## src/rtl/tree_pkg.sv

```systemverilog
// Shared types and sizes for the priority tree and its interrupt dispatch stage.
package tree_pkg;

    localparam int TreeWidth    = 8;
    localparam int TreeValWidth = 32;
    localparam int TreeIdxWidth = $clog2(TreeWidth);

    typedef logic [TreeValWidth-1:0] TreeVal;
    typedef logic [TreeIdxWidth-1:0] TreeIdx;

    typedef enum logic [1:0] {
        IDLE,
        OFFER,
        ACTIVE
    } TreeState;

endpackage

```

## src/rtl/tree.sv

```systemverilog
// Combinational argmax over TreeWidth values; largest wins, ties go to the higher index.
module tree
    import tree_pkg::*;
(
    input  TreeVal [TreeWidth-1:0] values_i,
    output TreeIdx                 win_idx_o,
    output TreeVal                 win_val_o
);

    localparam int NodeCount = 2 * TreeWidth - 1;

    // Heap layout: node n has children 2n+1 (lower index) and 2n+2 (higher index).
    TreeVal node_val [NodeCount];
    TreeIdx node_idx [NodeCount];

    always_comb begin
        for (int n = 0; n < NodeCount; n++) begin
            node_val[n] = '0;
            node_idx[n] = '0;
        end
        for (int i = 0; i < TreeWidth; i++) begin
            node_val[TreeWidth-1+i] = values_i[i];
            node_idx[TreeWidth-1+i] = TreeIdx'(i);
        end
        // >= so that equal values resolve toward the higher-index subtree.
        for (int n = TreeWidth - 2; n >= 0; n--) begin
            if (node_val[2*n+2] >= node_val[2*n+1]) begin
                node_val[n] = node_val[2*n+2];
                node_idx[n] = node_idx[2*n+2];
            end else begin
                node_val[n] = node_val[2*n+1];
                node_idx[n] = node_idx[2*n+1];
            end
        end
    end

    assign win_idx_o = node_idx[0];
    assign win_val_o = node_val[0];

endmodule

```

## src/rtl/tree_dispatch.sv

```systemverilog
// Interrupt dispatch: latches pending events, picks the winner through the tree and
// offers one interrupt at a time to the core until it reports completion.
module tree_dispatch
    import tree_pkg::*;
(
    input  logic                 clk,
    input  logic                 reset,
    input  logic [TreeWidth-1:0] pend_set,
    input  logic [TreeWidth-1:0] enable,
    input  TreeVal [TreeWidth-1:0] prio,
    input  TreeVal               threshold,
    output logic                 req_valid,
    output TreeIdx               req_id,
    output TreeVal               req_prio,
    input  logic                 req_ready,
    input  logic                 done,
    output logic [TreeWidth-1:0] pending,
    output logic [TreeWidth-1:0] overrun
);

    TreeState             state_q, state_d;
    logic                 req_valid_q, req_valid_d;
    TreeIdx               req_id_q, req_id_d;
    TreeVal               req_prio_q, req_prio_d;
    logic [TreeWidth-1:0] pending_q, pending_d;
    logic [TreeWidth-1:0] overrun_q, overrun_d;

    TreeVal [TreeWidth-1:0] tree_vals;
    TreeIdx               win_idx;
    TreeVal               win_val;
    logic                 qualify;
    logic                 accept;
    logic [TreeWidth-1:0] clr_mask;

    for (genvar gi = 0; gi < TreeWidth; gi++) begin : g_mask
        assign tree_vals[gi] = (pending_q[gi] & enable[gi]) ? prio[gi] : '0;
    end

    tree u_tree (
        .values_i  (tree_vals),
        .win_idx_o (win_idx),
        .win_val_o (win_val)
    );

    assign qualify = (win_val > threshold);

    always_comb begin
        state_d     = state_q;
        req_valid_d = req_valid_q;
        req_id_d    = req_id_q;
        req_prio_d  = req_prio_q;
        accept      = 1'b0;
        unique case (state_q)
            IDLE: begin
                if (qualify) begin
                    req_valid_d = 1'b1;
                    req_id_d    = win_idx;
                    req_prio_d  = win_val;
                    state_d     = OFFER;
                end
            end
            OFFER: begin
                // The offer is committed: nothing but the handshake (or reset) retires it.
                if (req_ready) begin
                    accept      = 1'b1;
                    req_valid_d = 1'b0;
                    state_d     = ACTIVE;
                end
            end
            ACTIVE: begin
                if (done) begin
                    state_d = IDLE;
                end
            end
            default: begin
                state_d     = IDLE;
                req_valid_d = 1'b0;
            end
        endcase
    end

    always_comb begin
        clr_mask = '0;
        if (accept) begin
            clr_mask[req_id_q] = 1'b1;
        end
    end

    // A new event on the source being accepted re-queues it rather than counting as overrun.
    assign pending_d = (pending_q & ~clr_mask) | pend_set;
    assign overrun_d = overrun_q | (pend_set & pending_q & ~clr_mask);

    always_ff @(posedge clk) begin
        if (reset) begin
            state_q     <= IDLE;
            req_valid_q <= 1'b0;
            req_id_q    <= '0;
            req_prio_q  <= '0;
            pending_q   <= '0;
            overrun_q   <= '0;
        end else begin
            state_q     <= state_d;
            req_valid_q <= req_valid_d;
            req_id_q    <= req_id_d;
            req_prio_q  <= req_prio_d;
            pending_q   <= pending_d;
            overrun_q   <= overrun_d;
        end
    end

    assign req_valid = req_valid_q;
    assign req_id    = req_id_q;
    assign req_prio  = req_prio_q;
    assign pending   = pending_q;
    assign overrun   = overrun_q;

endmodule
```

## config.mk

```make
export PLATFORM = asap7
export DESIGN_NAME = tree_dispatch
export DESIGN_NICKNAME = d
export VERILOG_FILES = /design/src/rtl/tree_pkg.sv /design/src/rtl/tree.sv /design/src/rtl/tree_dispatch.sv
export SDC_FILE = /design/constraint.sdc
export NUM_CORES = 1
export LEC_CHECK = 0
export BUFFER_PORTS_ARGS = -buffer_cell BUFx2_ASAP7_75t_R
export CORE_ASPECT_RATIO = 1.75
export CORE_MARGIN = 0.75
export CORE_UTILIZATION = 38
export CORNER = TC
export CTS_CLUSTER_DIAMETER = 15
export DETAILED_ROUTE_END_ITERATION = 16
export GPL_TIMING_DRIVEN = 0
export PLACE_DENSITY = 0.72
export SLEW_MARGIN = 20
export SYNTH_ARGS = -nofsm -noshare
export SYNTH_HDL_FRONTEND = slang
export SYNTH_SLANG_ARGS = --single-unit
```

## constraint.sdc

```tcl
# times in ps, capacitances in fF
create_clock -name clk -period 3280 [get_ports clk]
set_input_delay 164 -clock clk [delete_from_list [all_inputs] [get_ports clk]]
set_output_delay 164 -clock clk [all_outputs]
set_load 2 [all_outputs]
```

# After elaboration in Yosys (flattened, before gate mapping)
# Index checks and enable logic that the tools add are counted.
# W data, S select, Z words.
[word_totals]
input_bits = 308
register_bits = 54
[op_classes]
n_reduce_logical = 5
bitwise_logic = 15
eq_ne = 5
mux = 34
magnitude_cmp = 10
[ops]
columns = ["operator", "count"]
rows = [
  ["$mux W32", 15],
  ["$ge A32 B32 Y1", 7],
  ["$gt A32 B32 Y1", 1],
  ["$and A8 B8 Y8", 3],
  ["$or A8 B8 Y8", 2],
  ["$mux W2", 5],
  ["$mux W1", 9],
  ["$and A1 B1 Y1", 8],
  ["$mux W8", 1],
  ["$not A8 Y8", 1],
  ["$ne A2 B2 Y1 const B", 3],
  ["$pmux W2 S3", 1],
  ["$reduce_and A3 Y1", 2],
  ["$lt A3 B4 Y1 const B", 1],
  ["$demux W1 S3", 1],
  ["$ge A3 B1 Y1 const B", 1],
  ["$mux W3", 1],
  ["$pmux W1 S3", 1],
  ["$eq A2 B1 Y1 const B", 1],
  ["$eq A2 B2 Y1 const B", 1],
  ["$logic_not A2 Y1", 1],
  ["$reduce_and A2 Y1", 1],
  ["$logic_and A1 B1 Y1", 1],
  ["$not A1 Y1", 1],
]

# Depth between registers and ports, before layout
# Gate-level depths: netlist of run 1.
[logic_depth]
depth_word = 11
mapped_depth = 42

# Hierarchy
# Synthesis of run 1 repeated with hierarchy kept, for this count alone.
[unflattened]
hier_cells = 2243
area_unflattened_um2 = 240.934
[by_module_without_submodules]
columns = ["module", "instances", "cells_each", "area_each_um2"]
rows = [
  ["tree", 1, 1520, 165.658],
  ["tree_dispatch", 1, 723, 75.277],
]

# Worst setup path before layout of run 1
# Ideal clock, no wire load.
[synth_path]
kind = "input to register"
start = "input port enable[6]"
end = "register req_id_q[2], in the netlist req_id[2]"
cell_stages = 36
arrival_ps = 1249.9
setup_slack_ps = 2009.7
t_required_ps = 3259.6
cell_sequence = "BUFx6f INVx4 BUFx6f OR3x1 AO32x1 OR3x1 OR4x1 OR4x1 BUFx3 AND4x1 AO21x1 XNOR2x2 AOI211x1 OA211x2 AO222x2 AO21x2 BUFx6f BUFx6f OR3x1 OA21x2 XOR2x2 OR5x1 OR4x1 AO21x1 BUFx6f BUFx6f OA211x2 OR4x1 NOR2x1 AND4x1 OA211x2 OAI21x1 AO21x1 BUFx6f BUFx12f AOI211x1"
[synth_between]
elab_chain_len = 10
elab_cells_between_ends = 11
classes_between = "order compare: 4; mux: 5; bitwise: 1; reduce/logical: 1"
[synth_rtl]
columns = ["item", "line", "text"]
rows = [
  ["start: declaration", "tree_dispatch.sv:9", "input logic [TreeWidth-1:0] enable,"],
  ["$and A1 B1 Y1 *", "tree_dispatch.sv:36", "assign tree_vals[gi] = (pending_q[gi] & enable[gi]) ? prio[gi] : '0;"],
  ["$mux W32 *", "tree_dispatch.sv:36", ""],
  ["$ge A32 B32 Y1", "tree.sv:27", "if (node_val[2*n+2] >= node_val[2*n+1]) begin"],
  ["$mux W32 *", "tree.sv:27", ""],
  ["$ge A32 B32 Y1", "tree.sv:27", ""],
  ["$mux W32 *", "tree.sv:27", ""],
  ["$ge A32 B32 Y1", "tree.sv:27", ""],
  ["$mux W32", "tree.sv:27", ""],
  ["$gt A32 B32 Y1", "tree_dispatch.sv:45", "assign qualify = (win_val > threshold);"],
  ["$reduce_and A2 Y1 (no line)", "-", ""],
  ["end signal: assignment", "tree_dispatch.sv:104", "req_id_q <= req_id_d;"],
  ["end: declaration", "tree_dispatch.sv:23", "TreeIdx req_id_q, req_id_d;"],
]
# Mark *: on every way between the ends. The rest lies on a longest branch, timed or not.
# A chain may end at the register's enable or synchronous reset.

# Worst setup path after layout of run 1
[layout_path]
start = "input port enable[4]"
end = "register req_prio_q[24], in the netlist req_prio[24]"
[layout_between]
elab_chain_len = 10
[layout_rtl]
columns = ["item", "line", "text"]
rows = [
  ["$and A1 B1 Y1 *", "tree_dispatch.sv:36", ""],
  ["$mux W32 *", "tree_dispatch.sv:36", ""],
  ["$ge A32 B32 Y1", "tree.sv:27", ""],
  ["$mux W32 *", "tree.sv:27", ""],
  ["$ge A32 B32 Y1", "tree.sv:27", ""],
  ["$mux W32 *", "tree.sv:27", ""],
  ["$ge A32 B32 Y1", "tree.sv:27", ""],
  ["$mux W32 *", "tree.sv:27", ""],
  ["$gt A32 B32 Y1", "tree_dispatch.sv:45", ""],
  ["$reduce_and A2 Y1 (no line)", "-", ""],
  ["end signal: assignment", "tree_dispatch.sv:105", "req_prio_q <= req_prio_d;"],
  ["end: declaration", "tree_dispatch.sv:24", "TreeVal req_prio_q, req_prio_d;"],
]
# Marks and branches as above.

==> flow_metrics.env, run 1 <==
export IMPL_p_per_area_nw_per_um2=1340
export IMPL_placed_cell_area_sq_um=272
export IMPL_yosysWarnings=1
export IMPL_async_reset_ff_share_pct=0
export IMPL_setup_tns_ps=0
export IMPL_seq_power_share_pct=10.7
export IMPL_final_cell_area_sq_um=273
export IMPL_slowest_delay_ps=56
export IMPL_vdd_ir_drop_worst_uv=583
export IMPL_dr_total_vias=24200
export IMPL_track_usage_pct=13.9
export IMPL_status="complete, no violations"
export IMPL_cts_buffers=5
export IMPL_critical_path_max_fanout=10
export IMPL_start_kind="input port"
export IMPL_pre_cts_ws_ps=1877
export IMPL_p_sw_share_pct=50.9
export IMPL_end_kind="register"
export IMPL_portBuffers=355
export IMPL_syn_area_sq_um=239
export IMPL_grt_pass1_vias=22600
export IMPL_clock_sinks=54
export IMPL_maxSlewHeadroom_pct=73.9
export IMPL_synth_common_cells="INVx1 (294), OR3x1 (179), AND3x1 (177)"
export IMPL_io_pins=360
export IMPL_finalCritPeriodShare_pct=41.7
export IMPL_first_iter_violations=501
export IMPL_cts_tree="done"
export IMPL_synthCells=2249
export IMPL_final_antenna_net_count=0
export IMPL_place_congestion=0.654
export IMPL_max_cap_viol_count=0
export IMPL_coreArea_sq_um=623
export IMPL_grt_start_max_net_pins=20
export IMPL_h_tree_depth=2
export IMPL_hpwl_um=7520
export IMPL_routed_wl_um=8550
export IMPL_finalSetupViolations=0
export IMPL_crit_buf_inv=9
export IMPL_cts_buffer_depth=2
export IMPL_hold_violations=0
export IMPL_route_m3_wl_um=4400
export IMPL_n_antenna_cell=0
export IMPL_fillCellCount=3260
export IMPL_rows=122
export IMPL_period_needed_ps=1368
export IMPL_die_area_sq_um=708
export IMPL_rsz0062_at_grt="false"
export IMPL_final_util_pct=43.8
export IMPL_clk_latency_ps=52
export IMPL_p_comb_share_pct=85.7
export IMPL_critical_path_class="in -> reg"
export IMPL_die_y_um=34.6
export IMPL_nets=2919
export IMPL_ys_flop_type="DFFHQNx1"
export IMPL_clkPwrFrac_pct=3.7
export IMPL_grt_overflow=0
export IMPL_grt_pass1_wl_um=12300
export IMPL_tightest_slew_ps=83.5
export IMPL_drive_gt1_share_pct=40.0
export IMPL_drtPass1Iterations=4
export IMPL_die_w_um=20.4
export IMPL_cts_root_buf="BUFx8"
export IMPL_p_int_mw=0.179
export IMPL_drcViolationCount=0
export IMPL_yosys_area_top_type="DFFHQNx1"
export IMPL_path_delay_family="simple AND/OR/NAND/NOR gates"
export IMPL_postCtsHoldBufs=0
export IMPL_fin_ws_ps=1912
export IMPL_start_util_pct=38.3
export IMPL_fmax_mhz=731
export IMPL_ys_seq_elements=54
export IMPL_cp_data_arrival_time_ps=1405
export IMPL_dr_wl_m4_um=850
export IMPL_ys_types=53
export IMPL_p_switching_mw=0.186
export IMPL_finalMaxSlewViolations=0
export IMPL_cp_common_cell="BUFx6f"
export IMPL_synth_top_cells_by_area="DFFHQNx1 (6.6%), OR3x1 (6.6%), AND3x1 (6.5%)"
export IMPL_area_growth_pct=14.3
export IMPL_clk_pin_slew_ps=20
export IMPL_synth_avg_cell_area_sq_um=0.106
export IMPL_synthesis_nets=2557
export IMPL_cts_resized=0
export IMPL_yosysTopAreaCellShare_pct=6.60
export IMPL_critical_path_slowest_cell="OR5x1"
export IMPL_drt_m2_wl_um=2480
export IMPL_avgViaCountPerCell=8.48
export IMPL_p_leak_nw=236
export IMPL_holdWs_ps=58.9
export IMPL_yosys_cell_count_top_type="INVx1"
export IMPL_seq_area_frac_synth_pct=6.60
export IMPL_fin_skew_ps=3.86
export IMPL_wl_per_cell_um=2.99
export IMPL_required_ps=3317
export IMPL_cts_setup_buffers=0
export IMPL_min_path_type="reg -> reg"
[sequential cells by signal, summed over array words and instances, names as in the netlist]
name       count
req_prio      32
overrun        8
pending        8
req_id         3
state_q        2
req_valid      1
[worst reg2reg max path: cells and delay by family, from the launching register on]
family                 cells  stage delay, ps
AO/OA/AOI/OAI             13             425
XOR/XNOR                   1              43
flip-flops                 1              70
AND/OR/NAND/NOR           13             496
buffers and inverters      9             277
[final timing paths]
kind / start / to / slack, ps / cells after the start
hold reg to reg: req_prio[7] / req_prio[7] / 59 / 1
setup / recovery: enable[4] / req_prio[24] / 1912 / 36
setup reg to reg: pending[5] / req_prio[24] / 1955 / 36
hold / removal: req_prio[7] / req_prio[7] / 59 / 1
[per-stage QoR]
stage | total power, mW | cells
2_1_floorplan | 0.294 | 2249
3_3_place_gp | 0.344 | 2848
3_5_place_dp | 0.348 | 2848
4_1_cts | 0.361 | 2856
5_1_grt | 0.376 | 2856
6_report | 0.365 | 2856
[power groups by stage]
stage	registers, mW	logic [mW]	clock network, mW
final	0.0389	0.312	0.0134
after global placement	0.0397	0.304	0
after floorplan	0.0385	0.256	0
after global routing	0.0394	0.322	0.0140
after detailed placement	0.0399	0.308	0
after CTS	0.0390	0.309	0.0135
[layout make-up]
class                   instances  area (sq um)  area share (%)
inverters                     300          13.3            4.86
clock buffers                   5         0.875           0.321
multi-input cells            1736           195            71.7
flip-flops and latches         54          15.7            5.77
plain buffers                 159          14.1            5.17
repair buffers                355          25.9            9.49
clock inverters                 3         0.350           0.128
well taps                     244          7.12            2.61
[routing by layer]
layer / vias to the layer above / share of wire (%) / track usage, %
M1: 8995 / - / -
M7: - / 0.11 / 0.157
M2: 12800 / 29 / 25.1
M6: 2 / 0.012 / 0.00907
M4: 378 / 9.9 / 2.82
M3: 2053 / 51 / 31.3
M5: 6 / 9.5 / 8.01
[cell families after synthesis]
kind of cell | share of synthesized area, %
compound gates | 41.2
xor+xnor | 4.71
fa+ha+maj | 1.43
buf+inv | 11.5
flops | 6.60
simple gates | 34.6
[placed cells by master, fill, tap and decap left out, types with 5 or more instances in the layout]
cell type	instances
BUFx2	456
INVx1	294
OR3x1	179
AND3x1	177
AO21x1	154
OA21x2	120
NAND2x1	111
NOR2x1	93
OR2x2	75
AOI211x1	74
AND2x2	73
AOI21x1	62
DFFHQNx1	54
AO32x1	51
XNOR2x2	49
OA211x2	48
OR4x1	48
OAI21x1	47
AOI22x1	39
BUFx3	33
AO31x2	33
AND5x1	33
AND4x1	28
MAJx2	26
OA22x2	25
OAI22x1	23
NOR3x1	22
AO221x1	21
NAND3x1	21
XOR2x2	21
BUFx6f	17
AO22x1	17
OA222x2	14
OR5x1	9
AOI221x1	9
OA31x2	8
BUFx4f	5
AO222x2	5
BUFx8	5
Note: power is estimated with default switching activity, not from simulation.
==> inputs of run 2 (changes only) <==
--- a/config.mk
+++ b/config.mk
@@ -5,6 +5,7 @@
 export SDC_FILE = /design/constraint.sdc
 export NUM_CORES = 1
 export LEC_CHECK = 0
+export ABC_AREA = 1
 export BUFFER_PORTS_ARGS = -buffer_cell BUFx2_ASAP7_75t_R
 export CORE_ASPECT_RATIO = 1.75
 export CORE_MARGIN = 0.75
@@ -13,7 +14,7 @@
 export CTS_CLUSTER_DIAMETER = 15
 export DETAILED_ROUTE_END_ITERATION = 16
 export GPL_TIMING_DRIVEN = 0
-export PLACE_DENSITY = 0.72
+export PLACE_DENSITY = 0.73
 export SLEW_MARGIN = 20
 export SYNTH_ARGS = -nofsm -noshare
 export SYNTH_HDL_FRONTEND = slang
==> constraint.sdc (replaced) <==
# times in ps, capacitances in fF
create_clock -name clk -period 1120 [get_ports clk]
set_input_delay 56 -clock clk [delete_from_list [all_inputs] [get_ports clk]]
set_output_delay 56 -clock clk [all_outputs]
set_load 2 [all_outputs]
==> run 2 against run 1 <==
Compared with the run above: utilization increased by 3.3 points; setup slack got worse by 1900 ps; wire length increased by 13%; via count increased by 14%; critical path depth increased by 11; clock skew increased by 4.1 ps; clock-buffer cell count unchanged; sequential share of layout area decreased by 1.7 points; critical path type is now reg -> reg.
==> flow_metrics.env, run 2 <==
export IMPL_status="complete, no violations"
export IMPL_cp_data_arrival_time_ps=1164
export IMPL_yosys_area_top_type="NAND2x1"
export IMPL_synth_top_cells_by_area="NAND2x1 (25%), OAI21x1 (14%), NOR2x1 (13%)"
export IMPL_routed_wl_um=9700
export IMPL_r2r_end="req_prio[23]"
export IMPL_period_needed_ps=1118
export IMPL_end_kind="register"
export IMPL_first_iter_violations=311
export IMPL_worstReg2RegStart="pending[0]"
export IMPL_drt_m2_wl_um=2960
export IMPL_nets=4059
export IMPL_critical_path_class="reg -> reg"
export IMPL_fin_cells=4032
export IMPL_min_path_type="in -> reg"
export IMPL_maxSlewHeadroom_pct=59.4
export IMPL_synth_avg_cell_area_sq_um=0.0994
export IMPL_track_usage_pct=12.1
export IMPL_p_leak_nw=345
export IMPL_wl_per_cell_um=2.41
export IMPL_die_w_um=23.2
export IMPL_drcViolationCount=0
export IMPL_cts_root_buf="BUFx8"
export IMPL_required_ps=1165
export IMPL_drive_gt1_share_pct=32.7
export IMPL_clock_sinks=54
export IMPL_rsz0062_at_grt="true"
export IMPL_critical_path_slowest_cell="DFFHQNx1"
export IMPL_reg2reg_depth=47
export IMPL_clk_pin_slew_ps=29
export IMPL_cts_buffer_depth=2
export IMPL_dr_total_vias=27600
export IMPL_seq_area_frac_synth_pct=5.01
export IMPL_tightest_slew_ps=130
export IMPL_portBuffers=355
export IMPL_p_per_area_nw_per_um2=4120
export IMPL_max_cap_viol_count=0
export IMPL_area_growth_pct=23.1
export IMPL_syn_area_sq_um=314
export IMPL_grt_pass1_wl_um=13700
export IMPL_hpwl_um=8270
export IMPL_cp_common_cell="NAND2x1"
export IMPL_power_mw=1.59
export IMPL_finalSetupViolations=0
export IMPL_final_antenna_net_count=0
export IMPL_yosysTopAreaCellShare_pct=24.7
export IMPL_grt_start_max_net_pins=20
export IMPL_fillCellCount=4229
export IMPL_yosys_cell_count_top_type="NAND2x1"
export IMPL_ys_seq_elements=54
export IMPL_route_m3_wl_um=5300
export IMPL_yosysWarnings=1
export IMPL_die_y_um=39.5
export IMPL_synthesis_nets=3469
export IMPL_layout_commonest_cell="NAND2x1"
export IMPL_io_pins=360
export IMPL_n_antenna_cell=0
export IMPL_synthCells=3161
export IMPL_dr_wl_m4_um=645
export IMPL_rows=140
export IMPL_crit_start="pending[0]"
export IMPL_hold_violations=0
export IMPL_cts_buffers=5
export IMPL_postCtsHoldBufs=0
export IMPL_fmax_mhz=894
export IMPL_ys_types=31
export IMPL_dp_cells=3796
export IMPL_grt_pass1_vias=25500
export IMPL_final_cell_mix="NAND2x1 (755), NOR2x1 (433), OAI21x1 (383)"
export IMPL_pre_cts_ws_ps=-142
export IMPL_async_reset_ff_share_pct=0
export IMPL_start_kind="register"
export IMPL_avgViaCountPerCell=6.84
export IMPL_coreArea_sq_um=821
export IMPL_h_tree_depth=2
export IMPL_finalMaxSlewViolations=0
export IMPL_grt_overflow=0
export IMPL_place_congestion=0.624
export IMPL_cts_tree="done"
export IMPL_fin_skew_ps=7.96
export IMPL_vdd_ir_drop_worst_uv=1880
export IMPL_synth_common_cells="NAND2x1 (886), NOR2x1 (472), INVx1 (383), OAI21x1 (383), AOI21x1 (231)"
export IMPL_slowest_delay_ps=67
export IMPL_largest_reg_flops=32
export IMPL_r2r_setup_slack_ps=2
export IMPL_drtPass1Iterations=4
export IMPL_start_util_pct=38.3
export IMPL_ys_flop_type="DFFHQNx1"
export IMPL_worstHoldStart="reset"
export IMPL_die_area_sq_um=919
export IMPL_fin_ws_ps=1.69
export IMPL_cp_endpoint="req_prio[23]"
export IMPL_clk_latency_ps=61
export IMPL_finalCritPeriodShare_pct=99.8
export IMPL_critical_path_max_fanout=10
## run 2: changes by cell type after synthesis, sizes merged, moves of 89 or more
cell,delta
NAND2,+787
INV,+91
AO21,-102
OA21,-98
OR3,-169
OAI21,+336
NOR2,+387
XOR2,+89
AOI21,+169
## run 2: what timing repair did
item                       4_1_cts  5_1_grt
pin swaps                       33      113
setup buffers                   71      140
gates resized for setup        196      193
setup endpoints to repair       37       37
cloned                           6       11
## run 2: final cells by class
type                    instances  area (sq um)  share of cell area [%]
plain buffers                 124          15.9                    4.12
clock buffers                   5         0.875                   0.226
clock inverters                 3         0.350                  0.0904
inverters                     391          17.5                    4.53
multi-input cells            2593           281                    72.7
flip-flops and latches         54          15.8                    4.08
well taps                     280          8.16                    2.11
repair buffers                581          47.0                    12.2
repair inverters                1        0.0437                  0.0113
## run 2: worst min path at each step
| stage | endpoint | slack (ps) | cells past startpoint |
|---|---|---|---|
| floorplan | pending[0] | 67 | 1 |
| global placement | req_prio[13] | 64 | 3 |
| detailed placement | req_prio[4] | 64 | 3 |
| CTS | req_prio[8] | 12 | 2 |
| global route | req_prio[8] | 13 | 2 |
| finish | req_prio[8] | 13 | 2 |
## run 2: logic make-up after synthesis
kind of cell               share of synthesized area [%]
AOI/OAI and AO/OA                                   27.1
xor gates and xnor gates                            9.29
adders and majority gates                          0.209
buffers and inverters                               9.18
DFF                                                 5.01
and+or+nand+nor                                     49.2
## run 2: critical path: cells and delay by family (launching register included)
family          cells  cell delay [ps]
xor+xnor            3              122
compound gates      7              151
buf+inv            11              253
flops               1               67
simple gates       26              490
## run 2: per-layer routing
metal  global-route usage, %  up-vias  share of wire, %
M1                         -    11100                 -
M6                     0.110        2             0.041
M5                      6.24        9               8.0
M7                     0.354        -              0.15
M3                      27.8     1369                55
M2                      21.8    14700                30
M4                      2.00      306               6.7
## run 2: power breakdown
group	total (mW)	leakage (nW)	internal, mW	switching (mW)
registers	0.0911	12.3	0.0845	0.00659
clock network	0.0446	1.65	0.0174	0.0272
logic	1.46	331	0.578	0.881
total	1.59	345	0.679	0.915
## run 2: stage by stage
| stage | TNS [ps] | hold WS (ps) | util, % | area [sq um] |
|---|---|---|---|---|
| after floorplan | 0 | 66.7 | - | 314 |
| after global placement | -4743 | 63.5 | 42.5 | 348 |
| after detailed placement | -4993 | 63.7 | 42.5 | 348 |
| after CTS | 0 | 11.8 | 44.5 | 365 |
| after global routing | -877 | 12.9 | 47.1 | 387 |
| final | 0 | 12.8 | 47.1 | 387 |
==> inputs of run 3 (changes only) <==
--- a/config.mk
+++ b/config.mk
@@ -8,13 +8,14 @@
 export ABC_AREA = 1
 export BUFFER_PORTS_ARGS = -buffer_cell BUFx2_ASAP7_75t_R
 export CORE_ASPECT_RATIO = 1.75
-export CORE_MARGIN = 0.75
+export CORE_MARGIN = 1
 export CORE_UTILIZATION = 38
 export CORNER = TC
 export CTS_CLUSTER_DIAMETER = 15
 export DETAILED_ROUTE_END_ITERATION = 16
 export GPL_TIMING_DRIVEN = 0
 export PLACE_DENSITY = 0.73
+export SETUP_SLACK_MARGIN = 40.0
 export SLEW_MARGIN = 20
 export SYNTH_ARGS = -nofsm -noshare
 export SYNTH_HDL_FRONTEND = slang
==> run 3 against run 2 <==
Compared with the run above: cell area is 4.8% higher; global-route usage is 0.095 points higher; via count is 3.6% higher; final cell count is 3.0% higher; critical path depth stayed put; combinational power is 8% higher; wire length is 5.2% higher; critical path type unchanged; critical endpoint is now req_prio[7]; largest cell class unchanged; largest power group unchanged; highest routed layer unchanged.
==> flow_metrics.env, run 3 (synthesis gave the netlist of run 2 again) <==
export IMPL_drcViolationCount=0
export IMPL_cts_root_buf="BUFx8"
export IMPL_grt_overflow=0
export IMPL_slowest_delay_ps=65
export IMPL_placed_cell_area_sq_um=349
export IMPL_critical_path_max_fanout=10
export IMPL_wl_per_cell_um=2.46
export IMPL_final_cell_area_sq_um=405
export IMPL_die_w_um=23.7
export IMPL_fin_skew_ps=5.35
export IMPL_area_growth_pct=28.9
export IMPL_critical_path_slowest_cell="DFFHQNx1"
export IMPL_status="complete, no violations"
export IMPL_rows=140
export IMPL_vdd_ir_drop_worst_uv=2270
export IMPL_die_y_um=40.0
export IMPL_power_mw=1.71
export IMPL_min_path_type="in -> reg"
export IMPL_clock_sinks=54
export IMPL_max_cap_viol_count=0
export IMPL_avgViaCountPerCell=6.88
export IMPL_h_tree_depth=2
export IMPL_finalMaxSlewViolations=0
export IMPL_nets=4179
export IMPL_start_util_pct=38.3
export IMPL_grt_start_max_net_pins=20
export IMPL_largest_reg_flops=32
export IMPL_finalSetupViolations=0
export IMPL_die_area_sq_um=951
export IMPL_hpwl_um=8420
export IMPL_drive_gt1_share_pct=36.4
export IMPL_n_antenna_cell=0
export IMPL_grt_pass1_wl_um=14300
export IMPL_critical_path_class="reg -> reg"
export IMPL_cts_buffer_depth=2
export IMPL_start_kind="register"
export IMPL_dr_total_vias=28600
export IMPL_layout_area_seq_sq_um=15.8
export IMPL_required_ps=1164
export IMPL_holdWs_ps=20.1
export IMPL_p_per_area_nw_per_um2=4210
export IMPL_clk_pin_slew_ps=27
export IMPL_clk_latency_ps=58
export IMPL_layout_commonest_cell="NAND2x1"
export IMPL_p_leak_nw=377
export IMPL_final_antenna_net_count=0
export IMPL_routed_wl_um=10200
export IMPL_p_switching_mw=0.955
export IMPL_seq_power_share_pct=5.4
export IMPL_fmax_mhz=907
export IMPL_cp_data_arrival_time_ps=1146
export IMPL_finalCritPeriodShare_pct=98.4
export IMPL_route_m3_wl_um=5610
export IMPL_cp_common_cell="NOR2x1"
export IMPL_coreArea_sq_um=821
export IMPL_grt_pass1_vias=26200
export IMPL_hold_violations=0
export IMPL_first_iter_violations=248
export IMPL_drt_m2_wl_um=2960
export IMPL_cts_tree="done"
export IMPL_p_sw_share_pct=55.9
export IMPL_multi_input_area_sq_um=285
export IMPL_drtPass1Iterations=5
export IMPL_p_int_mw=0.752
export IMPL_p_comb_share_pct=92.1
export IMPL_place_congestion=0.617
export IMPL_tightest_slew_ps=136
export IMPL_rsz0062_at_grt="true"
export IMPL_period_needed_ps=1102
export IMPL_clkPwrFrac_pct=2.6
export IMPL_fillCellCount=4049
export IMPL_cts_buffers=5
export IMPL_final_cell_mix="NAND2x1 (708), NOR2x1 (417), OAI21x1 (383)"
export IMPL_final_util_pct=49.4
export IMPL_dr_wl_m4_um=837
export IMPL_end_kind="register"
export IMPL_maxSlewHeadroom_pct=57.4
export IMPL_setup_tns_ps=0
export IMPL_io_pins=360
export IMPL_postCtsHoldBufs=0
export IMPL_portBuffers=355
export IMPL_track_usage_pct=12.2
==> run 3: power groups by stage <==
stage | Clock (mW) | Sequential [mW] | Combinational [mW]
2_1_floorplan | 0 | 0.0927 | 1.08
3_3_place_gp | 0 | 0.0940 | 1.25
3_5_place_dp | 0 | 0.0942 | 1.26
4_1_cts | 0.0448 | 0.0916 | 1.45
5_1_grt | 0.0464 | 0.0923 | 1.62
6_report | 0.0440 | 0.0917 | 1.57
==> run 3: stage by stage <==
step / setup WS [ps] / instances
floorplan: 41.0 / 3161
finish: 17.6 / 4152
global route: -10.8 / 4152
CTS: 39.6 / 3996
detailed placement: -138 / 3796
global placement: -128 / 3796
==> run 3: path summary, 6_finish.rpt <==
path                 from            to  slack, ps  depth (start not counted)
min reg2reg  req_prio[13]  req_prio[13]         63                          3
max reg2reg    pending[7]   req_prio[7]         18                         47
max            pending[7]   req_prio[7]         18                         47
min                 reset   req_prio[4]         20                          2
==> run 3: worst max-delay path: cells and delay by family, from the launching register on <==
kind	cells	cell delay, ps
flops	1	65
xor+xnor	2	74
compound gates	13	260
buf+inv	13	319
simple gates	19	350
==> run 3: timing repair <==
action | 4_1_cts | 5_1_grt
pin swaps | 116 | 101
setup buffers | 177 | 142
cloned | 15 | 14
resized for setup | 340 | 158
setup endpoints to repair | 37 | 37
==> run 3: routing by layer <==
layer / global-route usage (%) / vias to the layer above / part of all wire [%]
M7: 0.196 / - / 0.21
M5: 5.42 / 4 / 7.6
M6: 0.00654 / 4 / 0
M2: 21.6 / 15400 / 29
M1: - / 11400 / -
M3: 28.8 / 1486 / 55
M4: 2.47 / 299 / 8.2
==> run 3: cell type report <==
cell class              count  share of cell area (%)
repair buffers            701                    14.6
well taps                 280                    2.01
flip-flops and latches     54                    3.89
plain buffers             124                    4.55
inverters                 391                    4.34
multi-input cells        2594                    70.3
clock inverters             3                  0.0863
clock buffers               5                   0.216
